File: src/rtl/blkram_pkg.sv
// Shared constants for the boot/stage2 block RAM and its arbiter.
// Latency: n/a (package only).
// Backpressure: n/a (package only).
package blkram_pkg;

    // Backed depth of the block RAM; upper address bits alias inside the RAM.
    localparam int BLKRAM_WORDS  = 512;
    localparam int BLKRAM_ADDR_W = 12;

    // Requester identities, also used to tag which port owns a pending read.
    typedef logic port_id_t;
    localparam port_id_t PORT_CPU = 1'b0;
    localparam port_id_t PORT_DMA = 1'b1;

endpackage

File: src/rtl/blkram_starve_ctr.sv
// Counts consecutive cycles the loader port is refused; flags when it must win.
// Latency: force_grant is a pure function of the registered count (no same-cycle path).
// Backpressure: none; the counter only observes m1_valid and grant1.
//
// Ports:
//   clk, reset    clock and synchronous active-high reset
//   m1_valid      loader port is requesting
//   grant1        loader port is granted this cycle
//   force_grant   loader port has waited MAX_WAIT cycles and takes priority
module blkram_starve_ctr
    import blkram_pkg::*;
#(
    parameter int MAX_WAIT = 4
) (
    input  logic clk,
    input  logic reset,
    input  logic m1_valid,
    input  logic grant1,
    output logic force_grant
);

    logic [3:0] wait_cnt;

    // A dropped request or a grant restarts the wait; otherwise count up and
    // hold at MAX_WAIT so the force stays asserted until the loader wins.
    always_ff @(posedge clk) begin
        if (reset) begin
            wait_cnt <= '0;
        end else if (!m1_valid || grant1) begin
            wait_cnt <= '0;
        end else if (wait_cnt != 4'(MAX_WAIT)) begin
            wait_cnt <= wait_cnt + 4'd1;
        end
    end

    assign force_grant = (wait_cnt == 4'(MAX_WAIT));

endmodule

File: src/rtl/blkram_arbiter.sv
// Two-port arbiter for the single-port boot/stage2 block RAM (CPU fixed priority, loader anti-starved).
// Latency: grant/ready same cycle; read data returns exactly one cycle after the accepted read.
// Backpressure: a refused requester sees ready=0 and holds valid+payload until ready.
//
// Ports:
//   clk, reset                     clock and synchronous active-high reset
//   m0_* (CPU), m1_* (loader/DMA)  valid/we/addr/wdata in, ready/rvalid/rdata out
//   ram_*                          select, byte we, read strobe, address, write data to RAM;
//                                  ram_data_out is the RAM's registered read data
module blkram_arbiter
    import blkram_pkg::*;
#(
    parameter int ADDR_W   = BLKRAM_ADDR_W,
    parameter int MAX_WAIT = 4
) (
    input  logic              clk,
    input  logic              reset,

    input  logic              m0_valid,
    input  logic [3:0]        m0_we,
    input  logic [ADDR_W-1:0] m0_addr,
    input  logic [31:0]       m0_wdata,
    output logic              m0_ready,
    output logic              m0_rvalid,
    output logic [31:0]       m0_rdata,

    input  logic              m1_valid,
    input  logic [3:0]        m1_we,
    input  logic [ADDR_W-1:0] m1_addr,
    input  logic [31:0]       m1_wdata,
    output logic              m1_ready,
    output logic              m1_rvalid,
    output logic [31:0]       m1_rdata,

    output logic              ram_select,
    output logic [3:0]        ram_we,
    output logic              ram_rd,
    output logic [ADDR_W-1:0] ram_addr,
    output logic [31:0]       ram_data_in,
    input  logic [31:0]       ram_data_out
);

    logic     grant0;
    logic     grant1;
    logic     force_grant;
    logic     rd_pending;
    port_id_t rd_owner;

    blkram_starve_ctr #(
        .MAX_WAIT (MAX_WAIT)
    ) u_starve (
        .clk         (clk),
        .reset       (reset),
        .m1_valid    (m1_valid),
        .grant1      (grant1),
        .force_grant (force_grant)
    );

    // Reset gates the grants so nothing reaches the RAM while reset is high;
    // that also means a read requested during reset never produces rvalid.
    assign grant1   = !reset && m1_valid && (!m0_valid || force_grant);
    assign grant0   = !reset && m0_valid && !grant1;
    assign m0_ready = grant0;
    assign m1_ready = grant1;

    always_comb begin
        ram_select  = grant0 || grant1;
        ram_we      = '0;
        ram_rd      = 1'b0;
        ram_addr    = '0;
        ram_data_in = '0;
        if (grant1) begin
            ram_we      = m1_we;
            ram_rd      = (m1_we == 4'h0);
            ram_addr    = m1_addr;
            ram_data_in = m1_wdata;
        end else if (grant0) begin
            ram_we      = m0_we;
            ram_rd      = (m0_we == 4'h0);
            ram_addr    = m0_addr;
            ram_data_in = m0_wdata;
        end
    end

    // Remember who issued the read so the RAM's registered data is steered
    // back to that port only, one cycle later.
    always_ff @(posedge clk) begin
        if (reset) begin
            rd_pending <= 1'b0;
            rd_owner   <= PORT_CPU;
            m0_rvalid  <= 1'b0;
            m1_rvalid  <= 1'b0;
        end else begin
            rd_pending <= ram_rd;
            if (ram_rd) begin
                rd_owner <= grant1 ? PORT_DMA : PORT_CPU;
            end
            m0_rvalid <= ram_rd && !grant1;
            m1_rvalid <= ram_rd && grant1;
        end
    end

    assign m0_rdata = (rd_pending && rd_owner == PORT_CPU) ? ram_data_out : '0;
    assign m1_rdata = (rd_pending && rd_owner == PORT_DMA) ? ram_data_out : '0;

endmodule

File: config.mk
export PLATFORM = ihp-sg13g2
export DESIGN_NAME = blkram_arbiter
export DESIGN_NICKNAME = d
export VERILOG_FILES = /design/src/rtl/blkram_pkg.sv /design/src/rtl/blkram_starve_ctr.sv /design/src/rtl/blkram_arbiter.sv
export SDC_FILE = /design/constraint.sdc
export NUM_CORES = 1
export LEC_CHECK = 0
export ABC_AREA = 0
export BUFFER_PORTS_ARGS = -buffer_cell sg13g2_buf_2
export CORE_ASPECT_RATIO = 1.75
export CORE_MARGIN = 20
export CORE_UTILIZATION = 36
export CTS_BUF_LIST = sg13g2_buf_4
export DETAILED_ROUTE_END_ITERATION = 8
export GPL_ROUTABILITY_DRIVEN = 0
export PLACE_DENSITY = 0.95
export SYNTH_ARGS = -nofsm -noshare
export SYNTH_HDL_FRONTEND = slang
export SYNTH_SLANG_ARGS = --single-unit
File: constraint.sdc
create_clock -name clk -period 2.25 [get_ports clk]
set_input_delay 0.45 -clock clk [delete_from_list [all_inputs] [get_ports clk]]
set_output_delay 0.45 -clock clk [all_outputs]
set_load 0.02 [all_outputs]
==> results of run 1 <==
[placed cells by master, fill, tap and decap left out]
master / netlist / final
buf_2: 9 / 250
and2_1: 66 / 66
inv_1: 52 / 52
o21ai_1: 50 / 50
nand3_1: 50 / 50
buf_1: 13 / 33
dfrbpq_1: 8 / 8
tiehi: 1 / 8
nor2_1: 6 / 6
nand2b_1: 3 / 3
buf_4: 0 / 3
nor2b_1: 2 / 2
or2_1: 2 / 2
nor4_1: 2 / 2
a21oi_1: 2 / 2
nand2_1: 2 / 2
xor2_1: 2 / 2
nor3_2: 1 / 1
nand3b_1: 1 / 1
or3_1: 1 / 1
xnor2_1: 1 / 1
[routing by layer]
metal	GRT usage [%]	share of wire, %
Metal2	25.4	43
Metal3	19.8	53
Metal4	0.419	3.7
Metal5	0	0.080
[sequential cells by signal, summed over array words and instances (netlist names)]
register,cells
m1_rvalid,1
u_starve.wait_cnt,4
rd_pending,1
rd_owner,1
m0_rvalid,1
[power groups by stage]
stage | combinational [mW] | clock, mW | sequential [mW]
after floorplan | 0.101 | 0 | 0.197
after global placement | 0.227 | 0 | 0.197
after detailed placement | 0.233 | 0 | 0.197
after CTS | 0.234 | 0.0790 | 0.195
after global routing | 0.254 | 0.0838 | 0.195
final | 0.236 | 0.0773 | 0.195
[logic make-up (layout without fill, tap and decap cells)]
logic type | count (synthesis) | count (layout) | share of synthesized area (%)
AO/OA/AOI/OAI | 52 | 52 | 17.6
XOR/XNOR | 3 | 3 | 1.62
buffers and inverters | 77 | 338 | 19.8
flip-flops | 8 | 8 | 14.6
other | 1 | 8 | 0.271
AND/OR/NAND/NOR | 136 | 136 | 46.1
[cell type report]
| cell class | instances | share of cell area (%) |
|---|---|---|
| inverter | 52 | 5.62 |
| multi-input combinational | 191 | 34.8 |
| tie | 8 | 1.15 |
| clock buffer | 3 | 0.865 |
| sequential | 8 | 7.78 |
| timing repair buffer | 283 | 49.8 |
[metrics by stage]
stage / power, mW / worst slack (ps)
global placement: 0.424 / 458
CTS: 0.508 / 203
finish: 0.508 / 190
floorplan: 0.298 / 697
global route: 0.533 / 56.0
detailed placement: 0.430 / 390
[synthesized netlist by cell type, types with 2 or more instances]
library cell,number
nand3_1,50
or2_1,2
o21ai_1,50
nand2b_1,3
buf_1,13
nor2_1,6
and2_1,66
dfrbpq_1,8
nand2_1,2
xor2_1,2
buf_2,9
buf_8,3
a21oi_1,2
nor2b_1,2
nor4_1,2
inv_1,52
[final timing paths]
kind / end / slack [ps] / start
max reg2reg: rd_owner / 1060 / u_starve.wait_cnt[0]
min reg2reg: u_starve.wait_cnt[0] / 330 / u_starve.wait_cnt[0]
max: ram_data_in[23] / 190 / u_starve.wait_cnt[0]
min: u_starve.wait_cnt[0] / 330 / u_starve.wait_cnt[0]
==> results.yml, run 1 <==
outcome:
  status: "finished, final reports clean"
placed_design:
  hpwl_mm: 12.7
  dpl.cell_count: 542
  dpl_cell_area_sq_mm: 0.00499
  io_buffers: 249
worst_setup_path:
  worstPathArrival_ps: 1610
  worstSetupStartpointType: "flip-flop"
  path_class: "reg2out"
  crit_buf_inv: 3
  cp_data_required_time_ps: 1800
  cp.depth: 7
  crit_family: "buffers and inverters"
  reg2reg_depth: 4
  cp_max_fo: 8
  cp_cell_sequence: "nand2b_1 > o21ai_1 > buf_1 > buf_1 > nand3_1 > o21ai_1 > buf_2"
  max_stage_delay_ps: 330
  cp-end-kind: "primary output"
  slowest_stage: "o21ai_1"
global_route:
  antenna_found_initial: 0
  grt_remaining_overflow: 0
  grt_pass1_wl_mm: 19.2
  track_usage_pct: 11.3
  grt_max_degree: 9
  grt_pass1_vias: 2481
route:
  drc: 0
  wl_metal3_mm: 7.34
  ant_nets: 0
  drt_iter0_drc: 140
  routed_wl_mm: 13.8
  wire_per_inst_um: 25.4
  wl_metal2_mm: 5.97
  dr_wl_metal4_um: 505
  via_per_inst: 4.94
  first_pass_iters: 4
  vias: 2694
yosys:
  ys_seq_area_share_pct: 14.6
  synth_cell_types: 21
  syn-instance-count: 277
  yosys.area.top_type: "and2_1"
  synth_ff_type: "dfrbpq_1"
  synth.avg_cell_area_sq_um: 9.68
  synth_warnings: 1
  synth_seq_cells: 8
  syn_area_sq_mm: 0.00268
  synth.area.top_cells: "and2_1, nand3_1, o21ai_1"
  synth_top_cell_area_share_pct: 22.3
sta:
  hold_slack_ps: 331
  rsz0062_at_grt: "false"
  slew_violations: 0
  worst_pin_slew_ps: 362
  setup-violations-final: 0
  fmax_mhz: 486
  clock-skew-final_ps: 0.367
  hold_viol: 0
  finalSetupTns_ps: 0
  slew_headroom_pct: 85.6
  drv_fanout: 0
  fin_crit_sh_pct: 91.5
  period_needed_ps: 2060
power:
  power_frac_comb_pct: 46.4
  p_int_mw: 0.354
  switching_share_pct: 30.3
  power_leakage_nw: 173
  vdd_ir_drop_max_mv: 1.86
  powerDensity_mw_per_mm2: 101
  clkPwrFrac_pct: 15.2
  p_switching_mw: 0.154
  p_seq_share_pct: 38.4
floorplan:
  die_w_um: 105
  die-area_sq_mm: 0.0162
  initial_core_util_pct: 37.8
  die_h_um: 154
  nWellTaps: 0
  row_count: 29
  coreArea_sq_mm: 0.00710
  io_pins: 250
final_layout:
  multi_input_area_sq_mm: 0.00175
  fin_area_sq_mm: 0.00504
  final_cells: 545
  fillers: 351
  final_util_pct: 70.9
  drive_gt1_share_pct: 46.6
  insertedDiodeCount: 0
  area_growth_pct: 87.8
  nets: 679
  seq_area_sq_um: 392
min_path:
  hold_class: "reg2reg"
  whs_path_depth: 1
clock_tree:
  cts_htree_levels: 1
  clkLatencyLatePin_ps: 160
  cts_buffers: 3
  cts_resized: 0
  clk_pin_slew_ps: 30
  clock_sinks: 8
  root_buffer: "buf_4"
  clk_path_buf_depth: 2
  cts_hold_buf: 0
  postCtsSetupRepairBufs: 0
  cts_tree: "built"
job:
  max_cap_viol_count: 0
Power figures use the tool's default switching activity.
==> inputs of run 2 (changes only) <==
RECOVER_POWER = 25   (was not set)
==> run 2 against run 1 <==
  * Sequential cell count is the same
  * Critical path depth is the same
  * Sequential share of layout area rose by 0.071 points
  * Highest routed layer unchanged
  * Routed wire length fell by 0.29%
  * Setup slack gained 0.82 ps
  * Sequential power barely moved
==> results.yml, run 2 (same netlist as run 1, synthesis figures left out) <==
worst_setup_path:
  crit_family: "buffers and inverters"
  worstSetupStartpointType: "flip-flop"
  startpoint: "u_starve.wait_cnt[0]"
  r2r_slack_ps: 1060
  reg2reg_depth: 4
  slowest_stage: "o21ai_1"
  r2r_end: "rd_owner"
  cp_data_required_time_ps: 1800
  cp_cell_sequence: "nand2b_1 > o21ai_1 > buf_1 > buf_1 > nand3_1 > o21ai_1 > buf_2"
  max_stage_delay_ps: 330
  cp.depth: 7
  cp-endpoint: "ram_data_in[23]"
  path_class: "reg2out"
  cp-end-kind: "primary output"
  crit_buf_inv: 3
  worstPathArrival_ps: 1610
  cp_max_fo: 8
  timing.rr.start: "u_starve.wait_cnt[0]"
global_route:
  grt_max_degree: 9
  grt_pass1_vias: 2481
  grt_remaining_overflow: 0
  grt_pass1_wl_mm: 19.2
  antenna_found_initial: 0
  track_usage_pct: 11.3
floorplan:
  io_pins: 250
  coreArea_sq_mm: 0.00710
  nWellTaps: 0
  die-area_sq_mm: 0.0162
  row_count: 29
  initial_core_util_pct: 37.8
  die_h_um: 154
  die_w_um: 105
sta:
  rsz0062_at_grt: "false"
  fin_crit_sh_pct: 91.5
  slew_headroom_pct: 85.6
  finalSetupTns_ps: 0
  fin_ws_ps: 191
  fmax_mhz: 486
  setup-violations-final: 0
  hold_viol: 0
  period_needed_ps: 2060
  drv_fanout: 0
  hold_slack_ps: 331
  slew_violations: 0
  clock-skew-final_ps: 0.414
  worst_pin_slew_ps: 361
power:
  power_leakage_nw: 172
  power_mw: 0.507
  vdd_ir_drop_max_mv: 2.82
  power_frac_comb_pct: 46.3
  powerDensity_mw_per_mm2: 102
  p_int_mw: 0.353
  clkPwrFrac_pct: 15.2
  switching_share_pct: 30.4
  p_seq_share_pct: 38.5
  p_switching_mw: 0.154
final_layout:
  largest_reg_flops: 4
  mostFrequentLayoutCells: "buf_2, and2_1, buf_1, inv_1"
  final_util_pct: 70.3
  seq_area_sq_um: 392
  area_growth_pct: 86.1
  multi_input_area_sq_mm: 0.00175
  drive_gt1_share_pct: 42.0
  insertedDiodeCount: 0
  layout_commonest_cell: "buf_2"
  nets: 679
  regMostFlops: "u_starve.wait_cnt"
  fillers: 371
min_path:
  whs_path_depth: 1
  hold_class: "reg2reg"
clock_tree:
  clk_pin_slew_ps: 30
  clkLatencyLatePin_ps: 160
  cts_buffers: 3
  clk_path_buf_depth: 2
  cts_resized: 0
  cts_tree: "built"
  postCtsSetupRepairBufs: 0
  clock_sinks: 8
  cts_htree_levels: 1
  cts_hold_buf: 0
  root_buffer: "buf_4"
route:
  dr_wl_metal4_um: 504
  wire_per_inst_um: 25.3
  wl_metal3_mm: 7.33
  drc: 0
  ant_nets: 0
  first_pass_iters: 4
  drt_iter0_drc: 159
  top_layer_used: "Metal5"
  vias: 2701
  routed_wl_mm: 13.8
  wl_metal2_mm: 5.93
  via_per_inst: 4.96
placed_design:
  io_buffers: 249
  hpwl_mm: 12.7
  preCtsSetupSlack_ps: 390
outcome:
  status: "finished, final reports clean"
job:
  max_cap_viol_count: 0
[run 2: changes by cell type in the layout (fill, tap and decap cells not counted)]
cell	previous run	this run
buf_1	33	58
buf_2	250	225
[run 2: cell type report]
class,instances,share of cell area (%)
Timing Repair Buffer,283,49.3
Multi-Input combinational cell,191,35.1
Sequential cell,8,7.85
Inverter,52,5.67
Tie cell,8,1.16
Clock buffer,3,0.872
[run 2: worst min path at each step]
stage,startpoint,endpoint
finish,u_starve.wait_cnt[0],u_starve.wait_cnt[0]
global route,u_starve.wait_cnt[3],u_starve.wait_cnt[3]
CTS,u_starve.wait_cnt[0],u_starve.wait_cnt[0]
detailed placement,u_starve.wait_cnt[0],u_starve.wait_cnt[0]
global placement,u_starve.wait_cnt[0],u_starve.wait_cnt[0]
floorplan,u_starve.wait_cnt[0],u_starve.wait_cnt[0]
[run 2: routing by layer]
metal / vias up / GRT usage [%]
Metal2: 1178 / 25.4
Metal5: - / 0
Metal1: 1406 / -
Metal3: 111 / 19.8
Metal4: 6 / 0.419
[run 2: power groups by stage]
| stage | combinational [mW] | clock (mW) | sequential, mW |
|---|---|---|---|
| after detailed placement | 0.233 | 0 | 0.197 |
| final | 0.235 | 0.0774 | 0.195 |
| after global placement | 0.227 | 0 | 0.197 |
| after global routing | 0.253 | 0.0838 | 0.195 |
| after floorplan | 0.101 | 0 | 0.197 |
| after CTS | 0.234 | 0.0790 | 0.195 |
[run 2: per-stage QoR]
stage | area [sq um] | cells
floorplan | 2730 | 284
detailed placement | 4990 | 542
CTS | 5040 | 545
global route | 4990 | 545
finish | 4990 | 545
global placement | 4990 | 542
==> inputs of run 3 (changes only) <==
CORE_MARGIN = not set   (was 20)
SETUP_SLACK_MARGIN = 0.2   (was not set)
==> run 3 against run 2 <==
  * Register-to-register slack gained 20 ps
  * Global-route usage up 0.052 points
  * Cell area rose by 0.15%
  * Total power grew 0.12%
  * First-iteration DRC count shrank 1.9%
  * Maximum frequency up 10%
  * Combinational power about the same
  * Sequential power about the same
  * Via count shrank 3.9%
  * Die area down 7.8%
  * Utilization grew 0.10 points
  * Largest power group unchanged
==> results.yml, run 3 (same netlist as run 1, synthesis figures left out) <==
route:
  routed_wl_mm: 13.1
  drc: 0
  vias: 2596
  wire_per_inst_um: 24.1
  via_per_inst: 4.76
  drt_iter0_drc: 156
  first_pass_iters: 4
  ant_nets: 0
placed_design:
  preCtsSetupSlack_ps: 424
  hpwl_mm: 12.0
  io_buffers: 249
  dpl_cell_area_sq_mm: 0.00499
  dpl.cell_count: 540
min_path:
  hold_class: "reg2reg"
  whs_path_depth: 1
clock_tree:
  cts_htree_levels: 1
  cts_hold_buf: 0
  cts_resized: 0
  clk_pin_slew_ps: 30
  root_buffer: "buf_4"
  clock_sinks: 8
  cts_buffers: 3
  cts_tree: "built"
  clkLatencyLatePin_ps: 160
  clk_path_buf_depth: 2
sta:
  slew_violations: 0
  finalSetupTns_ps: 0
  hold_slack_ps: 318
  period_needed_ps: 1870
  fin_crit_sh_pct: 83.0
  setup-violations-final: 0
  worst_pin_slew_ps: 310
  fin_ws_ps: 382
  fmax_mhz: 535
  drv_fanout: 0
  rsz0062_at_grt: "false"
  clock-skew-final_ps: 1.47
  hold_viol: 0
  slew_headroom_pct: 87.7
global_route:
  grt_max_degree: 9
  track_usage_pct: 11.3
  grt_remaining_overflow: 0
  antenna_found_initial: 0
  grt_pass1_wl_mm: 18.3
  grt_pass1_vias: 2534
worst_setup_path:
  path_class: "in2out"
  cp_max_fo: 8
  worstPathArrival_ps: 1420
  cp-end-kind: "primary output"
  worstSetupStartpointType: "input pin"
  cp_data_required_time_ps: 1800
  reg2reg_depth: 5
final_layout:
  final_cells: 545
  final_util_pct: 70.4
  fillers: 365
  mostFrequentLayoutCells: "buf_2, and2_1, buf_1, inv_1"
  layout_commonest_cell: "buf_2"
  area_growth_pct: 86.4
  nets: 679
  fin_area_sq_mm: 0.00500
  regMostFlops: "u_starve.wait_cnt"
  insertedDiodeCount: 0
  multi_input_area_sq_mm: 0.00175
  drive_gt1_share_pct: 42.8
  seq_area_sq_um: 392
  largest_reg_flops: 4
floorplan:
  die-area_sq_mm: 0.0150
  io_pins: 250
  die_h_um: 149
  nWellTaps: 0
  row_count: 29
  coreArea_sq_mm: 0.00710
  initial_core_util_pct: 37.8
  die_w_um: 100
power:
  powerDensity_mw_per_mm2: 102
  vdd_ir_drop_max_mv: 2.05
  power_leakage_nw: 174
  power_mw: 0.508
outcome:
  status: "finished, final reports clean"
job:
  max_cap_viol_count: 0
==> run 3: changes by cell type in the layout (fill, tap and decap cells not counted) <==
cell,delta
buf_2,+4
buf_1,-4
==> run 3: worst max-delay path, cell delays in order <==
cell and delay (ps):
buf_1 100, nor2b_1 240, buf_1 190, buf_2 150
nand3_1 100, o21ai_1 60, buf_2 130
==> run 3: power breakdown <==
group / total [mW] / internal, mW / switching [mW]
combinational: 0.234 / 0.111 / 0.124
clock: 0.0784 / 0.0486 / 0.0297
sequential: 0.195 / 0.194 / 0.000873
==> run 3: layout make-up <==
cell class              instances  share of cell area [%]
flip-flops and latches          8                    7.84
repair buffers                283                    49.4
tie cells                       8                    1.16
clock buffers                   3                   0.871
multi-input cells             191                    35.1
inverters                      52                    5.66
==> run 3: per-layer routing <==
metal | vias to the layer above | GRT usage (%) | wire, um
Metal5 | - | 0 | 0
Metal4 | 0 | 0 | 415
Metal3 | 87 | 19.4 | 6790
Metal2 | 1105 | 26.5 | 5940
Metal1 | 1404 | - | -
==> run 3: final timing paths <==
kind	start	to	slack, ps
worst max-delay path	reset	ram_data_in[27]	380
worst max register to register	u_starve.wait_cnt[0]	rd_owner	1080
worst min-delay path	u_starve.wait_cnt[0]	u_starve.wait_cnt[0]	320
worst min register to register	u_starve.wait_cnt[0]	u_starve.wait_cnt[0]	320
==> run 3: what timing repair did <==
item                                   4_1_cts  5_1_grt
endpoints found under the hold margin        0        0
setup buffers                                0        2
setup endpoints to repair                    0       34
